### src/rtl/bnn_layer_seq.sv
// ---------------------------------------------------------------------------
// bnn_layer_seq
//
// Purpose:
//   Sequencer for one fully-connected binarised neural-network layer. A frame
//   is a 16-bit input vector x delivered as two bytes (low byte first) from a
//   UART receive path. For each output neuron n the sequencer reads one
//   16-bit weight word from an external ROM, computes the XNOR-popcount of
//   x against the weights and sets result[n] when the popcount reaches
//   THRESH. The packed result byte is then offered to the UART transmit
//   path with a valid/ready handshake.
//
// Parameters:
//   N_OUT  - output neurons per frame (1..8)
//   THRESH - popcount firing threshold (0..17); THRESH=17 never fires
//
// Ports:
//   clk        in   1   clock, rising-edge active
//   rst_n      in   1   asynchronous active-low reset
//   in_data    in   8   received byte
//   in_valid   in   1   in_data valid
//   in_ready   out  1   byte accepted this cycle (LOAD_LO / LOAD_HI)
//   w_rd       out  1   weight ROM read strobe (FETCH)
//   w_addr     out  3   weight ROM address = current neuron index
//   w_data     in   16  weight word, valid the cycle after w_rd
//   out_data   out  8   result byte
//   out_valid  out  1   out_data valid (SEND)
//   out_ready  in   1   transmit path accepts out_data
//   busy       out  1   high in FETCH, CALC and SEND
//   abort      in   1   synchronous frame abort (only with the macro below)
//
// Configuration:
//   BNN_LAYER_SEQ_ABORT_EN - when defined, adds the abort port. An abort at a
//   rising edge returns the sequencer to LOAD_LO and clears n and result,
//   taking priority over any handshake in that cycle.
// ---------------------------------------------------------------------------
module bnn_layer_seq #(
   parameter int unsigned N_OUT  = 8,
   parameter int unsigned THRESH = 9
) (
   input  logic        clk,
   input  logic        rst_n,
   input  logic [7:0]  in_data,
   input  logic        in_valid,
   output logic        in_ready,
   output logic        w_rd,
   output logic [2:0]  w_addr,
   input  logic [15:0] w_data,
   output logic [7:0]  out_data,
   output logic        out_valid,
   input  logic        out_ready,
   output logic        busy
`ifdef BNN_LAYER_SEQ_ABORT_EN
   ,
   input  logic        abort
`endif
);

   typedef enum logic [2:0] {
      LOAD_LO = 3'd0,
      LOAD_HI = 3'd1,
      FETCH   = 3'd2,
      CALC    = 3'd3,
      SEND    = 3'd4
   } state_e;

   localparam logic [2:0] N_LAST   = 3'(N_OUT - 1);
   localparam logic [5:0] THRESH_W = 6'(THRESH);

   // Number of set bits in a 16-bit word (0..16).
   function automatic logic [4:0] popcount16(input logic [15:0] v);
      logic [4:0] cnt;
      cnt = 5'd0;
      for (int i = 0; i < 16; i++) begin
         cnt = cnt + {4'd0, v[i]};
      end
      return cnt;
   endfunction

   state_e      state_q, state_d;
   logic [15:0] x_q, x_d;
   logic [2:0]  n_q, n_d;
   logic [7:0]  result_q, result_d;
   logic        in_ready_q, in_ready_d;
   logic        w_rd_q, w_rd_d;
   logic        out_valid_q, out_valid_d;
   logic        busy_q, busy_d;

   logic        abort_s;
   logic [4:0]  pc_s;
   logic        fire_s;

`ifdef BNN_LAYER_SEQ_ABORT_EN
   assign abort_s = abort;
`else
   assign abort_s = 1'b0;
`endif

   // XNOR-popcount of the input vector against the weight word in CALC.
   assign pc_s   = popcount16(~(x_q ^ w_data));
   assign fire_s = ({1'b0, pc_s} >= THRESH_W);

   // Next-state, datapath and next-output decode for the frame sequencer.
   always_comb begin
      state_d  = state_q;
      x_d      = x_q;
      n_d      = n_q;
      result_d = result_q;

      case (state_q)
         LOAD_LO: begin
            if (in_valid) begin
               x_d[7:0] = in_data;
               state_d  = LOAD_HI;
            end else begin
               state_d  = LOAD_LO;
            end
         end
         LOAD_HI: begin
            if (in_valid) begin
               x_d[15:8] = in_data;
               n_d       = 3'd0;
               result_d  = 8'd0;
               state_d   = FETCH;
            end else begin
               state_d   = LOAD_HI;
            end
         end
         FETCH: begin
            // w_data arrives in the following cycle, i.e. in CALC.
            state_d = CALC;
         end
         CALC: begin
            result_d[n_q] = fire_s;
            if (n_q == N_LAST) begin
               state_d = SEND;
            end else begin
               n_d     = n_q + 3'd1;
               state_d = FETCH;
            end
         end
         SEND: begin
            if (out_ready) begin
               state_d = LOAD_LO;
            end else begin
               state_d = SEND;
            end
         end
         default: begin
            state_d  = LOAD_LO;
            n_d      = 3'd0;
            result_d = 8'd0;
         end
      endcase

      // Abort overrides whatever the handshakes above decided.
      if (abort_s) begin
         state_d  = LOAD_LO;
         n_d      = 3'd0;
         result_d = 8'd0;
      end else begin
         state_d  = state_d;
      end

      // Outputs are decoded from the next state so they are registered
      // and line up with the state they describe.
      in_ready_d  = (state_d == LOAD_LO) || (state_d == LOAD_HI);
      w_rd_d      = (state_d == FETCH);
      out_valid_d = (state_d == SEND);
      busy_d      = (state_d == FETCH) || (state_d == CALC) || (state_d == SEND);
   end

   // Frame sequencer state and registered outputs.
   always_ff @(posedge clk or negedge rst_n) begin
      if (!rst_n) begin
         state_q     <= LOAD_LO;
         x_q         <= 16'd0;
         n_q         <= 3'd0;
         result_q    <= 8'd0;
         in_ready_q  <= 1'b1;
         w_rd_q      <= 1'b0;
         out_valid_q <= 1'b0;
         busy_q      <= 1'b0;
      end else begin
         state_q     <= state_d;
         x_q         <= x_d;
         n_q         <= n_d;
         result_q    <= result_d;
         in_ready_q  <= in_ready_d;
         w_rd_q      <= w_rd_d;
         out_valid_q <= out_valid_d;
         busy_q      <= busy_d;
      end
   end

   assign in_ready  = in_ready_q;
   assign w_rd      = w_rd_q;
   assign w_addr    = n_q;
   // Bits above N_OUT-1 are never written after the clear in LOAD_HI.
   assign out_data  = result_q;
   assign out_valid = out_valid_q;
   assign busy      = busy_q;

endmodule
### config.mk
export PLATFORM = asap7
export DESIGN_NAME = bnn_layer_seq
export DESIGN_NICKNAME = d
export VERILOG_FILES = /design/src/rtl/bnn_layer_seq.sv
export SDC_FILE = /design/constraint.sdc
export NUM_CORES = 1
export LEC_CHECK = 0
export BUFFER_PORTS_ARGS = -buffer_cell BUFx2_ASAP7_75t_R
export CORE_ASPECT_RATIO = 2
export CORE_UTILIZATION = 56
export CORNER = TC
export CTS_CLUSTER_DIAMETER = 5
export DETAILED_ROUTE_END_ITERATION = 8
export GPL_TIMING_DRIVEN = 0
export PLACE_DENSITY = 0.9
export SLEW_MARGIN = 30
export SYNTH_ARGS = -nofsm -noshare
export SYNTH_HDL_FRONTEND = slang
export SYNTH_SLANG_ARGS = --single-unit
### constraint.sdc
# times in ps, capacitances in fF
create_clock -name clk -period 773 [get_ports clk]
set_input_delay 115.95 -clock clk [delete_from_list [all_inputs] [get_ports clk]]
set_output_delay 115.95 -clock clk [all_outputs]
set_load 1 [all_outputs]
==> impl_summary.md, run 1 <==
Run status
The flow ran to the end, and the final reports show no timing, DRC or antenna violations.

Clock network
In this run the deepest clock path goes through 2 buffers. The buffers inserted during post-CTS setup optimization is 0. CTS placed an instance of BUFx2 at the clock tree root. For the worst-skew pair, the clock arrives at the later sink with an insertion delay of roughly 50 ps. Clock-pin slew was measured on the worst setup and hold paths at about 29 ps. The CTS H-tree depth is 2.

The clock sink count is 33. The CTS tree is built. The number of instances resized during post-cts repair is 0. The clock buffer count from CTS is 5.

After clock tree synthesis, the flow added hold-fix buffers numbering 0.

Synthesis
The commonest cells after synthesis are DFFASRHQNx1, INVx1, AO21x1, NOR2x1, AND3x1. After synthesis, the netlist uses 25 different library cells. The cell area that synthesis handed to floorplanning was between 20 and 30 µm². Of the total synthesized cell area, the portion taken by XOR and XNOR cells is 0.103. The post-synthesis compound-gate area fraction is 0.185.

The simple-gate share of the synthesized area is 0.129. In the post-synthesis netlist, the biggest area contributors are DFFASRHQNx1, AO21x1, FAx1. In the synthesized netlist the dominant register cell turns out to be DFFASRHQNx1. Each instance of the synthesized netlist takes up on average roughly 0.15 µm². The adder-cell area share of the yosys netlist is 0.0653. Counting every instance in the synthesized netlist gives approximately 190. Yosys instantiated no cell more often than DFFASRHQNx1. Of the post-synthesis cell area, the dominant cell type holds 0.445. The main combinational cell family by area after synthesis is compound AO/OA/AOI/OAI gates. The share of async-settable or async-resettable flops after synthesis is 1.00.

For this run, the register share of the synthesized area comes to 0.445. The count of state elements after synthesis is 33. The cell accounting for the most synthesized area is DFFASRHQNx1. For this run, the number of Yosys warnings is 1.

Routing
After detailed routing, the number of remaining DRC violations is 0. For this block, the routed nets add up to 504 µm of wire. After detailed routing, the average wire length per cell comes to roughly 1.5 µm. Dividing the detail-routed via count by the number of cells gives around 5.6. The residual antenna-violating net count after detailed routing is 0. The first routing iteration left 18 violations.

The routed layout has between 1,500 and 2,000 vias. The detailed-router iteration count before antenna repair is 2.

Floorplan
The floorplan step defined a die boundary enclosing 84.3 µm². The standard-cell row count is 36. The initial cell density of the core is 0.582. The die outline width is around 7.0 µm. Pin placement for this block handled 43 I/O pins. The total core area is roughly 48 µm². In this run the vertical extent of the chip is 12.0 µm.

Timing
Measured against its own limit, the worst slew margin works out to 0.544. Setup violations remaining at the end of the flow were counted as 0. The worst-case clock skew is around 4.3 ps.

The post-route clock period utilization is 0.778. The hold violation total from the final report is 0. The final-report max-slew violation count was 0. Setup total negative slack on the finished layout was measured at 0 ps. Setup repair after global routing left no endpoint under its margin. After layout, the minimum clock period comes to between 600 and 700 ps. At the pin with the least slew margin, the transition time is ~150 ps. The highest achievable clock rate is 1.66 GHz.

Placed design
Buffers placed on the I/O ports in this run total 42. The global placer's final weighted congestion is roughly 0.5. Once detailed placement completed, the half-perimeter wirelength came to approximately 420 µm.

Flow run
The max-cap violation count is 0.

Critical path
Data on the critical path is required at its endpoint by a little over 800 ps. Among the stages of the critical path, the cell type that occurs most often is FAx1. The worst setup path is captured at a flip-flop. At the worst endpoint, the arrival time is 644 ps. The kind of critical path is input port to flip-flop. Along the worst path, the maximum fanout reaches 8. For this run, the slowest stage of the critical path takes 71 ps. Traced cell by cell, the critical path runs through BUFx2 > XOR2x2 > FAx1 > INVx1 > FAx1 > INVx1 > FAx1 > FAx1 > OR2x2 > AO21x1 > AO221x1 > AO221x2 > AO32x1. For this design, the slowest cell found on the critical path is FAx1. STA classifies the critical path startpoint as an input port.

Layout
The number of antenna diodes in the final layout is 0. The share of post-route cells with drive strength above 1 is 0.330. The area growth from synthesis to layout is 25.5%.

For this run, the post-layout net count is around 310.

Min path
The classification of the worst-slack hold path is flip-flop to flip-flop.

Global routing
Entering global routing, the biggest net connects 34 pins. The number of global-route vias before repair is approximately 1,900. Across every metal layer, demand over resource in global routing totals 0.0778. The first global-routing pass estimated around 850 µm of wire. Summed over all layers, the global routing overflow is 0.
==> routing by layer <==
metal / global-route usage / wire, µm
M2: 0.136 / 142
M6: 0 / 0
M4: 0.0201 / 33
M3: 0.180 / 294
M7: 0 / 0
M5: 0.0389 / 33
==> kinds of logic after synthesis <==
kind of cell               Yosys count
AOI/OAI and AO/OA                   50
xor gates and xnor gates            18
and+or+nand+nor                     40
DFF                                 33
other                                1
buffers and inverters               38
adders and majority gates            9
==> stage by stage <==
step	hold WS, ps	util	instance area, µm²	setup slack, ps	cells
global route	68.3	0.731	35.3	158	342
detailed placement	68.2	0.718	34.7	122	335
finish	66.8	0.731	35.3	172	342
CTS	66.9	0.731	35.3	173	342
global placement	68.0	0.718	34.7	129	335
floorplan	70.3	-	29.5	179	221
==> area by class of cell <==
cell class	count	area [µm²]
fill	268	13.0
sequential	33	12.5
multi-input combinational	117	13.5
timing repair buffer	42	3.06
tap	72	2.10
clock buffer	7	0.612
inverter	27	1.20
tie	33	1.44
buffer	11	0.831
==> state kept, by name (all words and copies together), names as in the netlist <==
name and flops:
w_addr 3, x_q 16, out_data 8, in_ready 1, out_valid 1, state_q 2, w_rd 1, busy 1
==> cell usage in the layout, fill, tap and decap left out, types with 2 or more instances in the layout <==
| cell type | instances |
|---|---|
| XOR2x2 | 8 |
| BUFx2 | 57 |
| NOR2x1 | 16 |
| AND3x1 | 10 |
| INVx1 | 26 |
| OAI21x1 | 8 |
| TIEHIx1 | 33 |
| BUFx3 | 2 |
| AO21x1 | 23 |
| AND2x2 | 2 |
| DFFASRHQNx1 | 33 |
| AO32x1 | 9 |
| AND4x1 | 3 |
| OR3x1 | 3 |
| NAND2x1 | 4 |
| XNOR2x2 | 9 |
| FAx1 | 9 |
| OA21x2 | 7 |
==> path summary, 6_finish.rpt <==
check / startpoint / to / slack, ps / depth (start not counted)
worst min-delay path: out_data[4]$_DFFE_PN0P_ / out_data[4]$_DFFE_PN0P_ / 67 / 2
worst min register to register: out_data[4]$_DFFE_PN0P_ / out_data[4]$_DFFE_PN0P_ / 67 / 2
max in group asynchronous: rst_n / in_ready$_DFF_PN1_ / 613 / 1
worst max register to register: x_q[1]$_DFFE_PN0P_ / out_data[7]$_DFFE_PN0P_ / 180 / 12
min in group asynchronous: rst_n / out_data[2]$_DFFE_PN0P_ / 83 / 1
worst max-delay path: w_data[1] / out_data[7]$_DFFE_PN0P_ / 172 / 13
==> worst max-delay path, delay by kind of cell <==
family / cells / cell delay (ps)
adder cells (fa/ha/maj): 4 / 268
AO/OA/AOI/OAI: 4 / 132
buffers and inverters: 3 / 58
XOR/XNOR: 1 / 36
AND/OR/NAND/NOR: 1 / 33
Power of run 1 is left out: the tool's default activity adds up to more than one toggle a clock period on the data nets, which glitch-free logic cannot reach.
==> run 2: changes to the inputs <==
--- a/config.mk
+++ b/config.mk
@@ -7,12 +7,12 @@
 export LEC_CHECK = 0
 export BUFFER_PORTS_ARGS = -buffer_cell BUFx2_ASAP7_75t_R
 export CORE_ASPECT_RATIO = 2
-export CORE_UTILIZATION = 56
+export CORE_UTILIZATION = 50
 export CORNER = TC
 export CTS_CLUSTER_DIAMETER = 5
 export DETAILED_ROUTE_END_ITERATION = 8
 export GPL_TIMING_DRIVEN = 0
-export PLACE_DENSITY = 0.9
+export PLACE_DENSITY = 0.85
 export SLEW_MARGIN = 30
 export SYNTH_ARGS = -nofsm -noshare
 export SYNTH_HDL_FRONTEND = slang
==> constraint.sdc (replaced) <==
# times in ps, capacitances in fF
create_clock -name clk -period 510 [get_ports clk]
set_input_delay 76.5 -clock clk [delete_from_list [all_inputs] [get_ports clk]]
set_output_delay 76.5 -clock clk [all_outputs]
set_load 1 [all_outputs]
==> run 2 against run 1 <==
The run now ends with negative setup slack unresolved. Cell count grew 5.0%. Die area grew 9.2%. Critical path depth shrank 2. Non-clock buffer count grew 13. Final area grew 3.6%. Clock-buffer cell count is the same. Hold slack lost 24 ps. Global-route usage shrank 0.14 points. Critical endpoint is now out_data[0]$_DFFE_PN0P_. Largest cell class unchanged. Highest routed layer unchanged.
==> impl_summary.md, run 2 (synthesis results as in run 1) <==
Run status
Outcome: finished, violations left (was completed). The checks that failed: negative setup slack.

Clock network
The master cell of the clock root buffer is BUFx2 (unchanged). The later-pin clock latency in the skew report was 51 ps (was 50 ps). The maximum clock path buffer count is 2 (unchanged). The clock sink count is 33 (unchanged).

The CTS tree is built (unchanged). The clock buffer count from CTS is 5 (unchanged). The number of instances resized during post-cts repair was 0 (unchanged). The clock-pin slew reported for the worst setup and hold paths after clock tree synthesis came to 29 ps (about the same). The CTS H-tree depth came to 2 (unchanged).

Flow run
The max-cap violation count came to 0 (unchanged).

Global routing
The layer with the highest usage is M3 (unchanged). The first-pass GRT wire length is 881 µm (was 845 µm). The global router's overall resource usage came to 0.0763 (was 0.0778).

The M4 track demand over resource is 0.0239 (was 0.0201). The maximum number of pins on one net before global-route repair is 34 (unchanged). The routing usage on M3 is 0.175 (was 0.180).

The M2 track demand over resource is 0.123 (was 0.136). The total congestion overflow is 0 (unchanged). The number of global-route vias before repair came to 2,047 (was 1,937).

Critical path
The type of element capturing the critical path is a flip-flop (unchanged). The kind of critical path is flip-flop to flip-flop (was input port to flip-flop). The endpoint required time on the critical path was 558 ps (was 816 ps).

The depth of the worst register-to-register path is 11 (was 12). The kind of start point of the critical path is a flip-flop (was input port). The biggest fanout along the worst timing path is 8 (unchanged). The arrival time at the worst endpoint came to 624 ps (was 644 ps).

Layout
Commonest non-fill, non-tap cells in the layout: BUFx2, DFFASRHQNx1, TIEHIx1 (unchanged). The register name with the most flops was x_q (unchanged). The share of post-route cells with drive strength above 1 was 0.360 (was 0.330). The diode insertion count for antenna repair came to 0 (unchanged). The area growth from synthesis to layout is 30.0% (was 25.5%). The flip-flop count of the largest register after layout came to 16 (unchanged). The number of nets in the layout is 320 (was 307). The commonest non-fill, non-tap cell in the layout is BUFx2 (unchanged).

Floorplan
The top-level port count is 43 (unchanged). The initial cell density of the core is 0.523 (was 0.582). The overall die height is 12.6 µm (was 12.0 µm).

The die outline width was 7.30 µm (was 7.01 µm). The full die area is 92.1 µm² (was 84.3 µm²). The total core area is 53.7 µm² (was 48.3 µm²). The standard-cell row count is 38 (was 36).

Timing
The transition time at the pin with the least slew margin is 150 ps (was 146 ps). The worst-case clock skew is 4.29 ps (was 4.34 ps). The number of endpoints failing setup at the final stage is 8 (was 0). The post-layout worst setup margin is -66.8 ps (was 172 ps). For this run, the top clock speed supported by timing is around 1.7 GHz. Subtracting the final worst setup slack from the clock period gives 577 ps. The hold violation total from the final report is 0 (unchanged). Dividing the final minimum period by the clock period gives 1.13. The worst hold slack after final layout was 42.4 ps (was 66.8 ps). The relative max-transition margin is 0.532 (was 0.544).

The final-report max-slew violation count is 0 (unchanged). RSZ-0062 raised after global routing: yes (was no).

Min path
The classification of the worst-slack hold path was input port to async pin (was flip-flop to flip-flop).

Placed design
The global placer's final weighted congestion is 0.506 (was 0.511). The placed wire-length estimate after detailed placement is 426 µm (was 415 µm). The count of buffers inserted at the top-level ports was 42 (unchanged).

Routing
The number of remaining DRC errors is 0 (unchanged). The residual antenna-violating net count after detailed routing was 0 (unchanged). The wire length after detailed routing came to 527 µm (was 504 µm). The count of vias placed by the detailed router is 1,969 (was 1,911). The detailed-router iteration count before antenna repair is 3 (was 2).

The final routed wire length divided by cell count is 1.47 µm (about the same). The number of DRC violations after detailed-routing iteration 0 is 21 (was 18). The detailed-route vias per instance is 5.48 (was 5.59).
-- run 2: layer usage --
metal	part of all wire	up-vias	wire length [µm]
M7	0	-	0
M4	0.080	36	42
M3	0.58	101	305
M1	-	755	-
M6	0	0	0
M2	0.27	1077	140
M5	0.072	0	38
-- run 2: critical path, cell delays in order (launching register included) --
cell	delay (ps)
DFFASRHQNx1	66
XNOR2x2	42
FAx1	75
FAx1	65
INVx1	20
FAx1	64
FAx1	72
OR2x2	35
AO21x1	21
AO221x1	32
AO221x2	45
AO32x1	36
-- run 2: timing repair --
action	4_1_cts	5_1_grt
setup buffers	10	3
hold buffers	0	0
pin swaps	4	1
endpoints found under the setup margin	8	8
-- run 2: final cells by class --
cell class | instances | area (µm²)
Buffer | 11 | 0.831
Clock buffer | 7 | 0.612
Fill cell | 285 | 17.2
Inverter | 27 | 1.20
Multi-Input combinational cell | 117 | 13.5
Sequential cell | 33 | 12.5
Tap cell | 76 | 2.22
Tie cell | 33 | 1.44
Timing Repair Buffer | 55 | 4.20
-- run 2: worst paths after layout --
path,from,to,slack [ps]
hold reg to reg,out_data[4]$_DFFE_PN0P_,out_data[4]$_DFFE_PN0P_,66
min in group clk,in_data[3],x_q[11]$_DFFE_PN0P_,44
setup reg to reg,x_q[11]$_DFFE_PN0P_,out_data[0]$_DFFE_PN0P_,-67
hold / removal,rst_n,out_data[6]$_DFFE_PN0P_,42
setup / recovery,x_q[11]$_DFFE_PN0P_,out_data[0]$_DFFE_PN0P_,-67
max in group asynchronous,rst_n,in_ready$_DFF_PN1_,390
-- run 2: metrics by stage --
stage               utilization  setup WS, ps  instances  area (µm²)  TNS (ps)
CTS                       0.675         -64.7        356        36.3      -509
finish                    0.680         -66.8        359        36.6      -526
global route              0.680         -84.8        359        36.6      -668
floorplan                     -         -31.8        221        29.5      -254
detailed placement        0.648         -91.9        339        34.8      -731
global placement          0.648         -83.3        339        34.8      -664
Power of run 2 is left out for the same reason.
==> run 3: changes to the inputs <==
--- a/config.mk
+++ b/config.mk
@@ -5,14 +5,16 @@
 export SDC_FILE = /design/constraint.sdc
 export NUM_CORES = 1
 export LEC_CHECK = 0
+export ABC_AREA = 1
 export BUFFER_PORTS_ARGS = -buffer_cell BUFx2_ASAP7_75t_R
 export CORE_ASPECT_RATIO = 2
-export CORE_UTILIZATION = 50
+export CORE_UTILIZATION = 51
 export CORNER = TC
 export CTS_CLUSTER_DIAMETER = 5
+export CTS_CLUSTER_SIZE = 14
 export DETAILED_ROUTE_END_ITERATION = 8
 export GPL_TIMING_DRIVEN = 0
-export PLACE_DENSITY = 0.85
+export PLACE_DENSITY = 0.86
 export SLEW_MARGIN = 30
 export SYNTH_ARGS = -nofsm -noshare
 export SYNTH_HDL_FRONTEND = slang
==> run 3 against run 2 <==
Via count grew 0.20%. Routed wire length shrank 2.3%. Maximum frequency grew 11%. Synthesized cell count grew 9.5%. Register-to-register slack gained 57 ps. Hold slack lost 1.9 ps. Critical path depth grew 3. First-iteration DRC count grew 14%. Die area grew 3.9%. Critical path type unchanged. The run still ends with negative setup slack unresolved. Clock skew grew 1.0 ps.
==> impl_summary.md, run 3 <==
Timing
The number of endpoints failing setup at the final stage is 7 (was 8). The relative max-transition margin was 0.541 (was 0.532). RSZ-0062 raised after global routing: yes (unchanged). The worst-case clock skew came to 5.29 ps (was 4.29 ps). The clock period minus worst slack is 520 ps (was 577 ps). The post-layout worst setup margin came to -9.93 ps (was -66.8 ps). The hold violation total from the final report was 0 (unchanged). The highest achievable clock rate was 1.92 GHz (was 1.73 GHz). The transition time at the pin with the least slew margin is 147 ps (was 150 ps). The final-report max-slew violation count was 0 (unchanged). The post-route clock period utilization is 1.02 (was 1.13).

Placed design
The global placer's final weighted congestion is 0.510 (was 0.506). The placed instance area is 36.9 µm² (was 34.8 µm²). The count of buffers inserted at the top-level ports is 42 (unchanged). The placed wire-length estimate after detailed placement is 419 µm (was 426 µm).

Synthesis
The synthesized area divided by synthesized cell count is 0.146 µm² (was 0.149 µm²). The area fraction of the dominant cell type after synthesis was 0.415 (was 0.445). The adder-cell area share of the yosys netlist came to 0.0610 (was 0.0653).

The share of async-settable or async-resettable flops after synthesis is 1.00 (unchanged). The simple-gate share of the synthesized area came to 0.202 (was 0.129). Cell types with the largest area share after synthesis: DFFASRHQNx1, NOR2x1, AO21x1 (was DFFASRHQNx1, AO21x1, FAx1).

The sequential-to-total area share from yosys stat is 0.415 (was 0.445). The cell count after synthesis was 207 (was 189). The distinct cell type count of the synthesized netlist is 26 (was 25). The dominant synthesized flop cell was DFFASRHQNx1 (unchanged). The cell accounting for the most synthesized area is DFFASRHQNx1 (unchanged). The count of state elements after synthesis is 33 (unchanged).

Top post-synthesis cells by count: DFFASRHQNx1, INVx1, NOR2x1, AO21x1, OAI21x1 (was DFFASRHQNx1, INVx1, AO21x1, NOR2x1, AND3x1). The xor/xnor share of the synthesized area is 0.0958 (was 0.103). The main combinational cell family by area after synthesis is simple AND/OR/NAND/NOR gates (was compound AO/OA/AOI/OAI gates).

The most repeated cell in the gate-level netlist after synthesis is DFFASRHQNx1 (unchanged). The cell area after technology mapping is 30.1 µm² (was 28.1 µm²). The post-synthesis compound-gate area fraction came to 0.152 (was 0.185). The number of warning messages in the yosys log was 1 (unchanged).

Floorplan
The overall die height is 12.9 µm (was 12.6 µm). The total core area was 56.9 µm² (was 53.7 µm²). The initial cell density of the core is 0.530 (was 0.523). The top-level port count is 43 (unchanged).

The standard-cell row count is 39 (was 38). The full die area came to 95.7 µm² (was 92.1 µm²). The die outline width is 7.44 µm (was 7.30 µm).

Routing
The detailed-route vias per instance is 5.21 (was 5.48). The number of remaining DRC errors came to 0 (unchanged). The M4 layer wire length in the routed design came to 41 µm (was 42 µm). The M2 wire length is 139 µm (was 140 µm). The number of DRC violations after detailed-routing iteration 0 is 24 (was 21). The detailed-router iteration count before antenna repair is 2 (was 3). The wire length after detailed routing came to 515 µm (was 527 µm). The count of vias placed by the detailed router is 1,973 (was 1,969). The detailed-routed wire length on M3 is 309 µm (was 305 µm). The residual antenna-violating net count after detailed routing came to 0 (unchanged). The final routed wire length divided by cell count is 1.36 µm (was 1.47 µm). The uppermost layer routed is M5 (unchanged).

Clock network
The CTS tree is built (unchanged). The later-pin clock latency in the skew report is 52 ps (was 51 ps). The CTS H-tree depth was 2 (unchanged). The clock sink count is 33 (unchanged).

The maximum clock path buffer count is 2 (unchanged). The clock buffer count from CTS is 5 (unchanged). The number of hold buffers added after cts is 0 (unchanged). The clock-pin slew reported for the worst setup and hold paths after clock tree synthesis came to 31 ps (was 29 ps). The master cell of the clock root buffer is BUFx2 (unchanged). The number of instances resized during post-cts repair was 0 (unchanged).

Global routing
The total congestion overflow came to 0 (unchanged). The first-pass GRT wire length is 881 µm (unchanged). The global router's overall resource usage is 0.0721 (was 0.0763). The number of global-route vias before repair came to 2,101 (was 2,047).

The maximum number of pins on one net before global-route repair is 34 (unchanged).

Critical path
The worst path buffer plus inverter count was 3 (was 1). The kind of critical path was flip-flop to flip-flop (unchanged). The worst-path cell with the longest stage delay was FAx1 (unchanged).

The endpoint required time on the critical path is 543 ps (was 558 ps). The arrival time at the worst endpoint came to 553 ps (was 624 ps). The most frequent cell on the critical path is FAx1 (unchanged). The delay contributed by the slowest stage of the critical path was 78 ps (was 75 ps). Critical path, cell by cell: XOR2x2 > FAx1 > INVx1 > FAx1 > INVx1 > FAx1 > FAx1 > NAND2x1 > AOI21x1 > OAI21x1 > AOI21x1 > OAI21x1 > BUFx6f > AOI21x1 (was XNOR2x2 > FAx1 > FAx1 > INVx1 > FAx1 > FAx1 > OR2x2 > AO21x1 > AO221x1 > AO221x2 > AO32x1). The biggest fanout along the worst timing path is 7 (was 8). The kind of start point of the critical path is a flip-flop (unchanged). The family with the most delay on the worst path is adder cells (unchanged).

The type of element capturing the critical path is a flip-flop (unchanged).

Flow run
The max-cap violation count is 0 (unchanged).

Layout
The count of fill cells added during filler insertion is 297 (was 285). Commonest non-fill, non-tap cells in the layout: BUFx2, DFFASRHQNx1, TIEHIx1 (unchanged). The design area is 38.7 µm² (was 36.6 µm²). The share of post-route cells with drive strength above 1 is 0.352 (was 0.360).

The number of nets in the layout is 337 (was 320). The commonest non-fill, non-tap cell in the layout is BUFx2 (unchanged). The final core utilization is 0.680 (about the same).

The area growth from synthesis to layout came to 28.3% (was 30.0%). The flip-flop count of the largest register after layout is 16 (unchanged). The register name with the most flops is x_q (unchanged). The diode insertion count for antenna repair is 0 (unchanged).

Run status
Outcome: finished, violations left (unchanged). Failing checks: negative setup slack (unchanged).

Min path
The classification of the worst-slack hold path is input port to flip-flop (was input port to async pin).
-- run 3: per-stage QoR --
stage               instances  setup TNS, ps  hold WS [ps]  setup slack (ps)
detailed placement        359           -371          68.0             -51.3
finish                    379          -63.4          40.5             -9.93
global placement          359           -348          66.9             -48.5
CTS                       374           -115          38.3             -18.3
floorplan                 239          -5.10          49.8             -1.27
global route              379           -292          34.8             -38.7
-- run 3: cell families (layout without fill, tap and decap cells) --
logic type / after synthesis / in the layout
AOI/OAI and AO/OA: 45 / 45
xor gates and xnor gates: 18 / 18
adders and majority gates: 9 / 9
buffers and inverters: 39 / 101
DFF: 33 / 33
other: 1 / 33
and+or+nand+nor: 62 / 62
-- run 3: path summary, 6_finish.rpt --
path,cells after the start,endpoint,slack (ps),startpoint
max in group asynchronous,1,in_ready$_DFF_PN1_,395,rst_n
setup reg to reg,14,out_data[1]$_DFFE_PN0P_,-10,x_q[3]$_DFFE_PN0P_
min in group asynchronous,1,x_q[2]$_DFFE_PN0P_,45,rst_n
hold / removal,2,x_q[6]$_DFFE_PN0P_,41,in_data[6]
setup / recovery,14,out_data[1]$_DFFE_PN0P_,-10,x_q[3]$_DFFE_PN0P_
hold reg to reg,3,out_data[7]$_DFFE_PN0P_,67,out_data[7]$_DFFE_PN0P_
-- run 3: repair_timing --
| item | in CTS | in global routing |
|---|---|---|
| setup endpoints to repair | 7 | 8 |
| endpoints found under the hold margin | 0 | 0 |
| setup buffers | 7 | 5 |
| pin swaps | 4 | 7 |
-- run 3: area by class of cell --
cell class	count	area, µm²	area share
Timing Repair Buffer	54	4.17	0.108
Multi-Input combinational cell	134	15.4	0.399
Tie cell	33	1.44	0.0373
Buffer	6	0.612	0.0158
Sequential cell	33	12.5	0.324
Clock inverter	1	0.0729	0.00189
Tap cell	78	2.27	0.0588
Clock buffer	7	0.612	0.0158
Inverter	33	1.56	0.0403
-- run 3: routing by layer --
layer  vias to the layer above  track usage
M7                           -            0
M6                           0            0
M5                           0       0.0305
M4                          29       0.0282
M3                          96        0.177
M2                        1076        0.111
M1                         772            -
Power of run 3 is left out for the same reason.
